## config.mk

```make
export PLATFORM = ihp-sg13g2
export DESIGN_NAME = rr_lock_arb_flat
export DESIGN_NICKNAME = d
export VERILOG_FILES = /design/src/rtl/rr_lock_arb_if.sv /design/src/rtl/rr_lock_arb.sv /design/src/flat_wrapper.sv
export SDC_FILE = /design/constraint.sdc
export NUM_CORES = 1
export LEC_CHECK = 0
export BUFFER_PORTS_ARGS = -buffer_cell sg13g2_buf_4
export CAP_MARGIN = 20
export CORE_ASPECT_RATIO = 1.1
export CORE_MARGIN = 30
export CORE_UTILIZATION = 66
export CTS_CLUSTER_DIAMETER = 120
export DETAILED_ROUTE_END_ITERATION = 6
export PLACE_DENSITY = 0.93
export SKIP_LAST_GASP = 1
export SLEW_MARGIN = 20
export SYNTH_ARGS = -nofsm -noshare
export SYNTH_HDL_FRONTEND = slang
export SYNTH_SLANG_ARGS = --single-unit
```

## constraint.sdc

```tcl
create_clock -name clk_i -period 20.6 [get_ports clk_i]
set_input_delay 2.06 -clock clk_i [delete_from_list [all_inputs] [get_ports clk_i]]
set_output_delay 2.06 -clock clk_i [all_outputs]
set_load 0.005 [all_outputs]
```

## src/rtl/rr_lock_arb_if.sv

```systemverilog
// Request/grant bundle between requesters and the round-robin lock arbiter.
// The master side drives requests and releases; the slave side is the arbiter.
interface rr_lock_arb_if #(
    parameter int REQCNT = 16,
    parameter int WAIT_W = 16
);
    localparam int NUM_W = $clog2(REQCNT);

    logic [REQCNT-1:0] req_i;
    logic              done_i;
    logic              clr_stat_i;
    logic [REQCNT-1:0] gnt_o;
    logic [NUM_W-1:0]  gnt_num_o;
    logic              gnt_val_o;
    logic              gnt_new_o;
    logic [WAIT_W-1:0] max_wait_o;

    modport master (
        output req_i, done_i, clr_stat_i,
        input  gnt_o, gnt_num_o, gnt_val_o, gnt_new_o, max_wait_o
    );

    modport slave (
        input  req_i, done_i, clr_stat_i,
        output gnt_o, gnt_num_o, gnt_val_o, gnt_new_o, max_wait_o
    );
endinterface

```

## src/rtl/rr_lock_arb.sv

```systemverilog
// Round-robin arbiter that locks the grant until done, request drop or hold
// limit, plus a sticky worst-case wait statistic for fairness monitoring.
module rr_lock_arb #(
    parameter int REQCNT   = 16,
    parameter int MAX_HOLD = 8,
    parameter int WAIT_W   = 16
) (
    input  logic         clk_i,
    input  logic         rst_i,
    rr_lock_arb_if.slave bus
);
    localparam int NUM_W  = $clog2(REQCNT);
    localparam int HOLD_W = (MAX_HOLD > 1) ? $clog2(MAX_HOLD) : 1;

    typedef enum logic {IDLE, GRANT} state_t;

    state_t            state;
    logic [NUM_W-1:0]  ptr;
    logic [HOLD_W-1:0] hold_cnt;

    logic [NUM_W-1:0]  next_ptr;
    logic [NUM_W-1:0]  search_base;
    logic              release_now;
    logic              win_found;
    logic [NUM_W-1:0]  win_idx;
    logic [NUM_W:0]    cand;

    // On release the search restarts just past the outgoing grantee, in the same cycle.
    always_comb begin
        next_ptr    = (bus.gnt_num_o == NUM_W'(REQCNT - 1)) ? '0 : bus.gnt_num_o + NUM_W'(1);
        release_now = bus.done_i || !bus.req_i[bus.gnt_num_o] ||
                      (hold_cnt == HOLD_W'(MAX_HOLD - 1));
        search_base = (state == GRANT) ? next_ptr : ptr;
        win_found   = 1'b0;
        win_idx     = '0;
        cand        = '0;
        for (int unsigned k = 0; k < REQCNT; k++) begin
            cand = {1'b0, search_base} + (NUM_W + 1)'(k);
            if (cand >= (NUM_W + 1)'(REQCNT))
                cand = cand - (NUM_W + 1)'(REQCNT);
            if (!win_found && bus.req_i[cand[NUM_W-1:0]]) begin
                win_found = 1'b1;
                win_idx   = cand[NUM_W-1:0];
            end
        end
    end

    always_ff @(posedge clk_i) begin
        if (rst_i) begin
            state         <= IDLE;
            ptr           <= '0;
            hold_cnt      <= '0;
            bus.gnt_o     <= '0;
            bus.gnt_num_o <= '0;
            bus.gnt_val_o <= 1'b0;
            bus.gnt_new_o <= 1'b0;
        end else begin
            case (state)
                IDLE: begin
                    if (win_found) begin
                        state         <= GRANT;
                        bus.gnt_o     <= REQCNT'(1) << win_idx;
                        bus.gnt_num_o <= win_idx;
                        bus.gnt_val_o <= 1'b1;
                        bus.gnt_new_o <= 1'b1;
                        hold_cnt      <= '0;
                    end else begin
                        bus.gnt_new_o <= 1'b0;
                    end
                end
                GRANT: begin
                    if (release_now) begin
                        ptr <= next_ptr;
                        if (win_found) begin
                            bus.gnt_o     <= REQCNT'(1) << win_idx;
                            bus.gnt_num_o <= win_idx;
                            bus.gnt_new_o <= 1'b1;
                            hold_cnt      <= '0;
                        end else begin
                            state         <= IDLE;
                            bus.gnt_o     <= '0;
                            bus.gnt_val_o <= 1'b0;
                            bus.gnt_new_o <= 1'b0;
                        end
                    end else begin
                        hold_cnt      <= hold_cnt + HOLD_W'(1);
                        bus.gnt_new_o <= 1'b0;
                    end
                end
                default: state <= IDLE;
            endcase
        end
    end

    logic [WAIT_W-1:0] wait_cnt [REQCNT];
    logic [WAIT_W-1:0] run_max  [REQCNT+1];

    assign run_max[0] = '0;

    for (genvar g = 0; g < REQCNT; g++) begin : g_wait
        always_ff @(posedge clk_i) begin
            if (rst_i || bus.clr_stat_i)
                wait_cnt[g] <= '0;
            else if (bus.req_i[g] && !bus.gnt_o[g])
                wait_cnt[g] <= (wait_cnt[g] == '1) ? wait_cnt[g] : wait_cnt[g] + WAIT_W'(1);
            else
                wait_cnt[g] <= '0;
        end

        assign run_max[g+1] = (wait_cnt[g] > run_max[g]) ? wait_cnt[g] : run_max[g];
    end

    // Statistic trails the counters by one cycle since it folds in their registered values.
    always_ff @(posedge clk_i) begin
        if (rst_i || bus.clr_stat_i)
            bus.max_wait_o <= '0;
        else if (run_max[REQCNT] > bus.max_wait_o)
            bus.max_wait_o <= run_max[REQCNT];
    end
endmodule

```

## src/flat_wrapper.sv

```systemverilog
// flat-port wrapper written by rule: the top's interface ports become plain ports
module rr_lock_arb_flat 
#(
    parameter int REQCNT   = 16,
    parameter int MAX_HOLD = 8,
    parameter int WAIT_W   = 16
)
  (clk_i, rst_i, bus_req_i, bus_done_i, bus_clr_stat_i, bus_gnt_o, bus_gnt_num_o, bus_gnt_val_o, bus_gnt_new_o, bus_max_wait_o);
  rr_lock_arb_if #(.REQCNT(REQCNT), .WAIT_W(WAIT_W)) bus_i ();
  input  logic clk_i;
  input  logic rst_i;
  input wire logic [$bits(bus_i.req_i)-1:0] bus_req_i;
  input wire logic [$bits(bus_i.done_i)-1:0] bus_done_i;
  input wire logic [$bits(bus_i.clr_stat_i)-1:0] bus_clr_stat_i;
  output wire logic [$bits(bus_i.gnt_o)-1:0] bus_gnt_o;
  output wire logic [$bits(bus_i.gnt_num_o)-1:0] bus_gnt_num_o;
  output wire logic [$bits(bus_i.gnt_val_o)-1:0] bus_gnt_val_o;
  output wire logic [$bits(bus_i.gnt_new_o)-1:0] bus_gnt_new_o;
  output wire logic [$bits(bus_i.max_wait_o)-1:0] bus_max_wait_o;
  assign bus_i.req_i = bus_req_i;
  assign bus_i.done_i = bus_done_i;
  assign bus_i.clr_stat_i = bus_clr_stat_i;
  assign bus_gnt_o = bus_i.gnt_o;
  assign bus_gnt_num_o = bus_i.gnt_num_o;
  assign bus_gnt_val_o = bus_i.gnt_val_o;
  assign bus_gnt_new_o = bus_i.gnt_new_o;
  assign bus_max_wait_o = bus_i.max_wait_o;
  rr_lock_arb #(.REQCNT(REQCNT), .MAX_HOLD(MAX_HOLD), .WAIT_W(WAIT_W)) u_core (.clk_i(clk_i), .rst_i(rst_i), .bus(bus_i));
endmodule
```

# --- Yosys cells after proc, flatten, opt, wreduce, memory -nomap -nowiden ---
# Memory sizes are Yosys's and may differ from the RTL's.
# Cells that the tools add are included.
# Widths: inputs -> output; s select.
word_totals:
  elab_cells: 497
  in_bits: 20
  output_inout_bits: 38
  n_memories: 1
  ram_bits: 256
  register_bits: 46
memory_table:
  columns: ["memory", "words", "word_bits", "read_ports", "rd_ports_with_merged_regs", "write_ports", "line_no", "rtl"]
  rows:
  - ["u_core.wait_cnt", 16, 16, 16, 0, 16, "rr_lock_arb.sv:95", "logic [WAIT_W-1:0] wait_cnt [REQCNT];"]
classes:
  addsub: 49
  n_mux: 265
  n_eq_ne: 21
  bitwise: 33
  reduce_logical: 69
  order_cmp: 50
  shifts: 1
ops:
  columns: ["op", "n"]
  rows:
  - ["$mux 16", 67]
  - ["$add 16x1->16 const B", 16]
  - ["$eq 16x16->1 const B", 16]
  - ["$gt 16x16->1", 16]
  - ["$mux 4", 36]
  - ["$mux 1", 137]
  - ["$lt 4x5->1 const B", 17]
  - ["$ge 5x5->1 const B", 15]
  - ["$bmux 1 s4", 17]
  - ["$sub 4x1->4 const B", 16]
  - ["$add 4x4->5 const B", 8]
  - ["$logic_not 1->1", 32]
  - ["$or 1x1->1", 32]
  - ["$pmux 16 s2", 1]
  - ["$logic_and 1x1->1", 31]
  - ["$add 4x3->5 const B", 4]
  - ["$gt 16x1->1 const B", 1]
  - ["$shl 1x4->16 const A", 1]
  - ["$add 4x2->5 const B", 2]
  - ["$pmux 4 s2", 1]
  - ["$mux 3", 2]
  - ["$pmux 1 s2", 3]
  - ["$pmux 3 s2", 1]
  - ["$add 4x1->5 const B", 1]
  - ["other kinds (11)", 15]

# --- Longest topological paths before layout ---
# Gate-level depths: netlist (run 1).
depth:
  depth_word: 57
  mapped_depth: 142
  ltp_nobuf: 83

# --- Worst setup path before layout (run 1) ---
# No wires, ideal clock.
synth_path:
  path_kind: "reg-to-reg"
  from: "mem u_core.wait_cnt[0][4]"
  to: "reg, netlist name u_core.bus.max_wait_o[0]"
  slack_ns: 5.379
  stages_incl_launch_ff: 127
  arrival_ns: 15.095
  synth_period_minus_slack_ns: 15.221
  t_required_ns: 20.474
  setup_time_ns: 0.126
  path_cell_list: "dfrbpq_1 > buf_16 > xor2_1 > nor4_2 > nand3b_1 > a21o_1 > buf_4 > buf_8 > and4_1 > nor4_2 > and4_1 > buf_2 > nand2_1 > a21o_1 > buf_8 > a21oi_2 > buf_8 > mux2_1 > [... 91 more ...] > or4_1 > and4_1 > nand4_1 > nor4_2 > buf_4 > and2_1 > buf_8 > a21oi_2 > buf_8 > mux2_1 > nand4_1 > nor4_2 > o21ai_1 > o21ai_1 > buf_8 > buf_8 > nand2b_1 > a21oi_2"
synth_rtl:
  columns: ["item", "line_no"]
  rows:
  - ["start, declared", "rr_lock_arb.sv:95"]

==> results of run 1 <==
[state kept, by name (all words and copies together) (netlist names), 3 cells and up]
| signal | count |
|---|---|
| u_core.bus.max_wait_o | 16 |
| u_core.bus.gnt_num_o | 4 |
| u_core.wait_cnt | 256 |
| u_core.bus.gnt_o | 16 |
| u_core.hold_cnt | 3 |
| u_core.ptr | 4 |
[synthesized netlist by cell type, drive strengths merged]
cell      n
or2      57
nor2b    67
or4      34
a22oi   117
nor3    136
mux2    261
a21oi   354
or3      32
mux4     10
o21ai   361
a221oi  130
buf     729
xnor2   252
and4     56
nand4   124
nand2b  108
and3     52
inv     306
nor4     64
nand3   180
nand2   507
xor2     50
dfrbpq  302
nor2    620
nand3b   58
and2    160
tiehi     1
a21o    100
[timing repair]
action | in CTS | in global routing
pin swaps | 4 | 23
setup endpoints to repair | 15 | 15
setup buffers | 10 | 64
cloned | 0 | 0
gates resized for setup | 2 | 18
[routing by layer]
metal	wire (um)	part of all wire	vias to the layer above
Metal5	189	0.0013	-
Metal4	19800	0.14	43
Metal3	58100	0.40	2948
Metal2	65500	0.46	17000
Metal1	-	-	17700
[worst max-delay path, delay by kind of cell, from the launching register on]
family	cells	cell delay, ps
compound gates	36	5700
buf+inv	34	5470
mux	7	1250
simple gates	39	6670
xor+xnor	1	140
flops	1	290
[cells by family after synthesis]
family / count (synthesis)
DFF: 302
muxes: 271
buffers and inverters: 1035
xor gates and xnor gates: 302
AOI/OAI and AO/OA: 1062
and+or+nand+nor: 2255
other: 1
[how the worst min path moves through the flow]
stage,to,slack (ps),cells past startpoint
2_1_floorplan,u_core.ptr[1],280,2
3_3_place_gp,u_core.ptr[1],300,2
3_5_place_dp,u_core.ptr[1],300,2
4_1_cts,u_core.ptr[1],310,2
5_1_grt,u_core.ptr[3],320,2
6_report,u_core.ptr[1],310,2
[cell type report]
cell class                      count  area (um2)
Clock buffer                       49        2220
Clock inverter                      1        7.26
Fill cell                        4826       33200
Inverter                          306        1670
Multi-Input combinational cell   3890       40700
Sequential cell                   302       14800
Tie cell                          302        2190
Timing Repair Buffer              428        3600
[per-stage QoR]
step                setup slack (ps)  TNS, ps  instances
finish                           900        0       5278
global route                    -213    -1070       5278
CTS                            0.774        0       5214
detailed placement              -146     -559       5154
global placement                 808        0       5154
floorplan                       5380        0       5529
[layout by cell type (no fill, tap or decap), types with 180 or more instances in the layout]
master,instances
a21oi_1,320
tiehi,302
dfrbpq_1,302
inv_1,301
xnor2_1,252
nor2_1,613
o21ai_1,361
nand3_1,180
mux2_1,260
nand2_1,501
buf_1,341
==> metrics.sh, run 1 <==
NUMBER_OF_MAX_FANOUT_VIOLATIONS_IN_THE_FINAL_REPORT=0
WORST_SLEW_MARGIN_REL=0.794
YOSYS-MUX-AREA-FRACTION=0.0787
FLOORPLAN.TAPCELLS=0
GRT_START_MAX_NET_PINS=9
CLK_PIN_SLEW_WORST_PATHS_PS=30
WORST_CASE_REG_TO_REG_PATH_DEPTH=117
NUM_VIAS=37600
IO_PINS=58
SEQ_AREA_FRAC_SYNTH=0.227
WORST_PATH_MOST_REPEATED_CELL='buf_1'
SYNTH_LARGEST_TYPE_AREA_FRACTION=0.227
FMAX_GHz=0.0508
HOLD_PATH.STARTPOINT='u_core.ptr[1]'
GPL.FINAL_WEIGHTED_CONGESTION=0.583
GRTUSAGEMETAL2=0.326
FINISH.UTILIZATION=0.663
NUM_ANTENNA_CELLS=0
GRT_ANTENNA_BEFORE_REPAIR=0
CAP_VIOLATIONS=0
SYNTHSIMPLEGATEAREAFRAC=0.308
YOSYS-TOP-CELLS-AREA='dfrbpq_1 23%, mux2_1 7.3%, nor2_1 6.9%, xnor2_1 5.6%, nand2_1 5.6%'
FINALNETCOUNT=5297
TRITONCTS_NUM_SINKS=302
TIMING.CRITICAL_PATH.TO_TYPE='register'
SLEW_VIOLATIONS=0
ROUTED_LEN_INST_UM=27.2
GRT.TOTAL_USAGE=0.129
DETAIL_ROUTE.ITER0.VIOLATIONS=3485
COREAREA_UM2=98300
SLOWEST_DELAY_PS=320
REGTOREGSTARTPOINT='u_core.wait_cnt[0][4]'
GRT_REMAINING_OVERFLOW=0
HOLD_WS_PS=314
CRIT_FANOUT=8
FINALHOLDVIOLCOUNT=0
CP.REQUIRED_PS=20750
SYNTHXORXNORAREAFRAC=0.0674
TOP_USAGE_LAYER='Metal2'
SYNTH_COMB_AREA_LEADER='simple AND/OR/NAND/NOR gates'
INITIAL_CORE_UTIL=0.661
PLACEMENT.IO_BUFFERS=57
COMPOUND_GATE_FRACTION_OF_SYNTH_AREA=0.170
WORSTHOLDPATHTYPE='register to register'
AREA_GROWTH_SYN_TO_LAYOUT_PCT=0.173
CTS_HTREE_LEVELS=3
PLACED_CELL_AREA_UM2=62300
DRIVE_ABOVE_1_SHARE=0.0436
SETUP.WORST_PATH.CLASS='register to register'
DRT-TOTAL-WL_UM=144000
TRITONCTS='built'
WORST_SETUP_PATH_START_KIND='register'
CTS.PATH.MAX_BUFFERS=3
DP.FINAL_HPWL_UM=113000
YOSYS_WARNINGS=1
OUTCOME='complete, no violations'
SETUP_VIOL_COUNT_FINAL=0
R2R_SETUP_SLACK_PS=900
WORSTPATHARRIVAL_PS=19850
CRIT_PATH_END='u_core.bus.max_wait_o[12]'
YOSYS.CELL_TYPES.COUNT=45
CLK_SKEW_PS=6.80
DIE_Y_UM=389
FLOORPLAN.ROWS=87
FINAL_ANTENNA_NET_COUNT=0
CRITPATHSLOWESTCELL='a221oi_1'
SYNTH_CELLS=5228
CRITICAL_PATH.STARTPOINT='u_core.wait_cnt[0][4]'
CLK_ROOT_BUFFER_CELL='buf_16'
NUMCTSBUFFERS=47
GLOBALROUTEMETAL4UTIL=0.0190
FIRST_GLOBAL_VIAS=34100
CHIPWIDTH_UM=359
NETLIST_AREA_UM2=65000
POST_ROUTE_STANDARD_CELL_AREA_EXCLUDING_FILLERS_UM2=65200
ROUTE.DETAILED.DRC=0
WORST_SKEW_PAIR.LATE_LATENCY_PS=280
LAYOUT_MIN_CYCLE_TIME_PS=19700
DIEAREA_UM2=140000
DETAIL_ROUTE.VIAS_PER_CELL=7.13
GRTUSAGEMETAL3=0.185
WORST_PIN_SLEW_PS=517
YOSYSTOPAREACELL='dfrbpq_1'
LAYOUT_WORST_PATH_CYCLE_SHARE=0.956
SYN-MEAN-INSTANCE-AREA_UM2=12.4
POSTCTSHOLDBUFS=0
CRITICAL_REGISTER_TO_REGISTER_PATH_ENDPOINT='u_core.bus.max_wait_o[12]'
POSTSYNTHREGISTERBITS=302
DR.PASS1.ITERS=5
GRT_FIRST_PASS_WIRELENGTH_UM=224000
Power of run 1 is left out: the tool's default activity adds up to more than one toggle a clock period on the data nets, which glitch-free logic cannot reach.
==> run 2, diff against run 1 <==
BUFFER_PORTS_ARGS = unset   (was -buffer_cell sg13g2_buf_4)
CORE_MARGIN = unset   (was 30)
CORE_UTILIZATION = 67   (was 66)
DONT_BUFFER_PORTS = 1   (was unset)
==> run 2 against run 1 <==
First-iteration DRC count up 15%. Final area down 1.4%. Setup slack better by 150 ps. Via count down 0.40%. Critical path type unchanged.
==> metrics.sh, run 2 (synthesized netlist as in run 1, its figures left out) <==
OUTCOME='complete, no violations'
CRIT_FANOUT=8  # unchanged
POST_ROUTE_STANDARD_CELL_AREA_EXCLUDING_FILLERS_UM2=64300  # -1.4%
COREAREA_UM2=96400  # -1.9%
WORST_SETUP_PATH_START_KIND='register'
TRITONCTS='built'
DETAIL_ROUTE.ITER0.VIOLATIONS=3996  # +15%
CTS_HTREE_LEVELS=3  # unchanged
CLK_ROOT_BUFFER_CELL='buf_16'
GRT.TOTAL_USAGE=0.147  # +0.0188
PLACED_CELL_AREA_UM2=61400  # -1.4%
NUMCTSBUFFERS=47  # unchanged
SLEW_VIOLATIONS=0  # unchanged
CAP_VIOLATIONS=0  # unchanged
WORSTPATHARRIVAL_PS=19710  # -140 ps
GRT_REMAINING_OVERFLOW=0  # unchanged
FMAX_GHz=0.0511  # +0.75%
NUMBER_OF_MAX_FANOUT_VIOLATIONS_IN_THE_FINAL_REPORT=0  # unchanged
FLOORPLAN.ROWS=86  # -1.1%
FINALHOLDVIOLCOUNT=0  # unchanged
AREA_GROWTH_SYN_TO_LAYOUT_PCT=-1.20
CLK_SKEW_PS=7.72  # +0.921 ps
DP.FINAL_HPWL_UM=111000  # -1.0%
REGISTERS.TOP_BY_FF_COUNT='u_core.wait_cnt'
WORSTHOLDPATHTYPE='register to register'
IO_PINS=58  # unchanged
PLACEMENT.IO_BUFFERS=0  # -100%
CP.REQUIRED_PS=20750  # about the same
WORST_PIN_SLEW_PS=568  # +51.2 ps
REG.LARGEST.LIST='u_core.wait_cnt (256), u_core.bus.gnt_o (16), u_core.bus.max_wait_o (16)'
ROUTE.DETAILED.DRC=0  # unchanged
DRT-TOTAL-WL_UM=142000  # -1.3%
FLOORPLAN.TAPCELLS=0  # unchanged
FINALNETCOUNT=5234  # -1.2%
GRT_FIRST_PASS_WIRELENGTH_UM=220000  # -1.8%
NUM_VIAS=37500  # -0.40%
R2R_SETUP_SLACK_PS=1050  # +150 ps
TIMING.CRITICAL_PATH.TO_TYPE='register'
HOLD_PATH.STARTPOINT='u_core.ptr[2]'
GRT_ANTENNA_BEFORE_REPAIR=0  # unchanged
GRT_START_MAX_NET_PINS=33  # +24
CRITICAL_PATH.STARTPOINT='u_core.wait_cnt[0][4]'
SETUP.WORST_PATH.CLASS='register to register'
LAYOUT_COMMONEST_CELL='nor2_1'
LAYOUT_WORST_PATH_CYCLE_SHARE=0.949  # -0.00709
REGTOREGSTARTPOINT='u_core.wait_cnt[0][4]'
CLK_PIN_SLEW_WORST_PATHS_PS=30  # about the same
DRIVE_ABOVE_1_SHARE=0.0320  # -0.0116
LAYOUT_MIN_CYCLE_TIME_PS=19550  # -146 ps
DIEAREA_UM2=120000  # -14%
SETUP_VIOL_COUNT_FINAL=0  # unchanged
WORST_SKEW_PAIR.LATE_LATENCY_PS=280  # about the same
LARGEST_REGISTER_FFS=256  # unchanged
FINAL_ANTENNA_NET_COUNT=0  # unchanged
LAYOUT.CELLS.MOST_COMMON_LIST='612 x nor2_1, 500 x nand2_1, 361 x o21ai_1'
CHIPWIDTH_UM=332  # -7.6%
GPL.FINAL_WEIGHTED_CONGESTION=0.596  # +2.2%
CTS.PATH.MAX_BUFFERS=3  # unchanged
DETAIL_ROUTE.VIAS_PER_CELL=7.19  # +0.78%
FIRST_GLOBAL_VIAS=33200  # -2.7%
SLOWEST_DELAY_PS=370  # +50 ps
CRITPATHSLOWESTCELL='a21oi_1'
FILLERS=4729  # -2.0%
WORST_PATH_MOST_REPEATED_CELL='buf_1'
DR.PASS1.ITERS=5  # unchanged
INITIAL_CORE_UTIL=0.675  # +0.0131
WORST_SLEW_MARGIN_REL=0.774  # -0.0204
DIE_Y_UM=362  # -7.1%
ROUTED_LEN_INST_UM=27.2  # -0.10%
TRITONCTS_NUM_SINKS=302  # unchanged
-- run 2: worst paths after layout --
path | endpoint | cells after the start
worst min register to register | u_core.ptr[2] | 2
worst max register to register | u_core.bus.max_wait_o[1] | 111
worst max-delay path | u_core.bus.max_wait_o[1] | 111
worst min-delay path | u_core.ptr[2] | 2
-- run 2: cell type report --
type	count	area, um2	area share
Multi-Input combinational cell	3890	40600	0.632
Sequential cell	302	14800	0.230
Timing Repair Buffer	365	2740	0.0426
Clock buffer	49	2220	0.0346
Tie cell	302	2190	0.0341
Inverter	306	1670	0.0261
Clock inverter	1	7.26	0.000113
Antenna cell	1	5.44	0.0000847
-- run 2: critical path, delay by kind of cell, from the launching register on --
family	cells	cell delay (ps)
xor gates and xnor gates	1	130
buffers and inverters	29	4830
muxes	6	1250
DFF	1	310
and+or+nand+nor	40	6810
AOI/OAI and AO/OA	35	6020
-- run 2: what timing repair did --
item	4_1_cts	5_1_grt
hold buffers	0	0
setup endpoints to repair	2	15
setup buffers	2	71
gates resized for setup	0	15
pin swaps	1	25
-- run 2: stage by stage --
step	setup WS, ps	util	hold WS [ps]	setup TNS, ps	instances
after detailed placement	263	0.637	298	0	5092
after floorplan	5380	-	284	0	5529
after global placement	979	0.637	296	0	5092
final	1050	0.666	318	0	5216
after global routing	-195	0.666	342	-1470	5215
after CTS	128	0.660	314	0	5144
-- run 2: layer usage --
layer	global-route usage	routed length [um]	vias to the layer above
Metal1	-	-	17500
Metal2	0.383	65100	16900
Metal3	0.206	56500	3016
Metal4	0.0215	19600	86
Metal5	0	580	-
Power of run 2 is left out for the same reason.
==> run 3, diff against run 2 <==
CORE_UTILIZATION = 60   (was 67)
PLACE_DENSITY = 0.85   (was 0.93)
==> run 3 against run 2 <==
Clock-buffer cell count is the same. Sequential share of layout area grew 0.065 points. Wire length down 3.2%. Fmax down 0.16%.
==> metrics.sh, run 3 (synthesized netlist as in run 1, its figures left out) <==
REGISTERS.TOP_BY_FF_COUNT='u_core.wait_cnt'
DETAIL_ROUTE.ITER0.VIOLATIONS=3270  # -18%
CTS_HTREE_LEVELS=3  # unchanged
AREA_GROWTH_SYN_TO_LAYOUT_PCT=-1.47
SLOWEST_DELAY_PS=390  # +20 ps
CRIT_FANOUT=8  # unchanged
REG.LARGEST.LIST='u_core.wait_cnt (256), u_core.bus.gnt_o (16), u_core.bus.max_wait_o (16)'
DETAIL_ROUTE.WIRELENGTH.METAL2_UM=63900  # -1.8%
POST_ROUTE_STANDARD_CELL_AREA_EXCLUDING_FILLERS_UM2=64100  # -0.28%
CRITPATHSLOWESTCELL='a221oi_1'
SETUP.WORST_PATH.CLASS='register to register'
OUTCOME='complete, no violations'
GRT_REMAINING_OVERFLOW=0  # unchanged
DRT-TOTAL-WL_UM=137000  # -3.2%
IO_PINS=58  # unchanged
LAYOUT_WORST_PATH_CYCLE_SHARE=0.951  # +0.00152
FINALHOLDVIOLCOUNT=0  # unchanged
FINAL_ANTENNA_NET_COUNT=0  # unchanged
LAYOUT_MIN_CYCLE_TIME_PS=19590  # +31.3 ps
INSTANCES_NO_FILL=5190  # -0.50%
SETUP_TNS_PS=0  # unchanged
COREAREA_UM2=107000  # +11%
WORST_PATH_MOST_REPEATED_CELL='buf_1'
NUMCTSBUFFERS=47  # unchanged
METAL3WIRELENGTH_UM=58100  # +2.8%
NUMPLACEDINSTANCES=5084  # -0.16%
TRITONCTS='built'
GRT_ANTENNA_BEFORE_REPAIR=0  # unchanged
INITIAL_CORE_UTIL=0.610  # -0.0645
CLK_SKEW_PS=9.64  # +1.92 ps
CLK_ROOT_BUFFER_CELL='buf_16'
HOLD_WS_PS=303  # -15.1 ps
ROUTE.DETAILED.DRC=0  # unchanged
DP.FINAL_HPWL_UM=110000  # -1.3%
TRITONCTS_NUM_SINKS=302  # unchanged
NUMBER_OF_MAX_FANOUT_VIOLATIONS_IN_THE_FINAL_REPORT=0  # unchanged
FINALNETCOUNT=5209  # -0.48%
SETUP_VIOL_COUNT_FINAL=0  # unchanged
PLACED_CELL_AREA_UM2=61300  # about the same
WORST_SLEW_MARGIN_REL=0.755  # -0.0189
DIEAREA_UM2=133000  # +10%
FLOORPLAN.TAPCELLS=0  # unchanged
DRIVE_ABOVE_1_SHARE=0.0333  # +0.00131
POSTCTSHOLDBUFS=0  # unchanged
TIMING.CRITICAL_PATH.TO_TYPE='register'
CLK_PIN_SLEW_WORST_PATHS_PS=20  # about the same
DR.PASS1.ITERS=5  # unchanged
WORSTHOLDPATHTYPE='register to register'
GRT.TOTAL_USAGE=0.131  # -0.0164
ROUTED_LEN_INST_UM=26.5  # -2.7%
LARGEST_REGISTER_FFS=256  # unchanged
LAYOUT_COMMONEST_CELL='nor2_1'
PLACEMENT.IO_BUFFERS=0  # unchanged
CTS.PATH.MAX_BUFFERS=3  # unchanged
DETAIL_ROUTE.VIAS_PER_CELL=6.97  # -3.0%
NUM_VIAS=36200  # -3.5%
WORST_SETUP_PATH_START_KIND='register'
NUM_ANTENNA_CELLS=0  # -1
LAYOUT.CELLS.MOST_COMMON_LIST='611 x nor2_1, 501 x nand2_1, 361 x o21ai_1'
WORSTPATHARRIVAL_PS=19740  # +30 ps
CP.REQUIRED_PS=20760  # about the same
METAL4WIRELENGTH_UM=15100  # -23%
WORST_SKEW_PAIR.LATE_LATENCY_PS=290  # about the same
CHIPWIDTH_UM=349  # +5.1%
FLOORPLAN.ROWS=90  # +4.7%
GPL.FINAL_WEIGHTED_CONGESTION=0.585  # -1.9%
GRT_START_MAX_NET_PINS=33  # unchanged
WORST_PIN_SLEW_PS=615  # +47.5 ps
FIRST_GLOBAL_VIAS=33300  # +0.22%
DIE_Y_UM=380  # +5.1%
SLEW_VIOLATIONS=0  # unchanged
CAP_VIOLATIONS=0  # unchanged
FMAX_GHz=0.0511  # -0.16%
GRT_FIRST_PASS_WIRELENGTH_UM=216000  # -2.0%
## run 3: cell count changes in the layout (fill, tap and decap cells not counted), moves of 2 or more
cell,delta
buf_4,-3
a21o_2,+3
buf_1,-26
a21o_1,-3
buf_2,+4
nor4_1,-2
nor4_2,+2
## run 3: path summary, 6_finish.rpt
kind | to | cells past startpoint | startpoint | slack, ps
max | u_core.bus.max_wait_o[12] | 117 | u_core.wait_cnt[0][14] | 1010
min | u_core.ptr[3] | 2 | u_core.ptr[3] | 300
max reg2reg | u_core.bus.max_wait_o[12] | 117 | u_core.wait_cnt[0][14] | 1010
min reg2reg | u_core.ptr[3] | 2 | u_core.ptr[3] | 300
## run 3: layer usage
layer	part of all wire	vias up	global-route usage
Metal1	-	17500	-
Metal2	0.47	16400	0.329
Metal5	0.0014	-	0
Metal4	0.11	26	0.0128
Metal3	0.42	2271	0.196
## run 3: stage by stage
stage                util  worst slack, ps
global route        0.601             -101
floorplan               -             5380
finish              0.601             1010
global placement    0.575              997
CTS                 0.596             16.8
detailed placement  0.575              126
## run 3: final cells by class
type,count,area [um2]
inverter,306,1670
multi-input combinational,3890,40700
timing repair buffer,340,2540
sequential,302,14800
tie,302,2190
clock inverter,1,7.26
fill,5864,42500
clock buffer,49,2220
## run 3: timing repair
action | in CTS | in global routing
setup buffers | 0 | 56
setup endpoints to repair | 0 | 15
gates resized for setup | 0 | 25
## run 3: critical path, delay by kind of cell (launching register included)
family / cells / cell delay [ps]
AO/OA/AOI/OAI: 36 / 5860
XOR/XNOR: 1 / 130
buffers and inverters: 34 / 5310
flip-flops: 1 / 190
multiplexers: 6 / 1280
AND/OR/NAND/NOR: 40 / 6620
Power of run 3 is left out for the same reason.
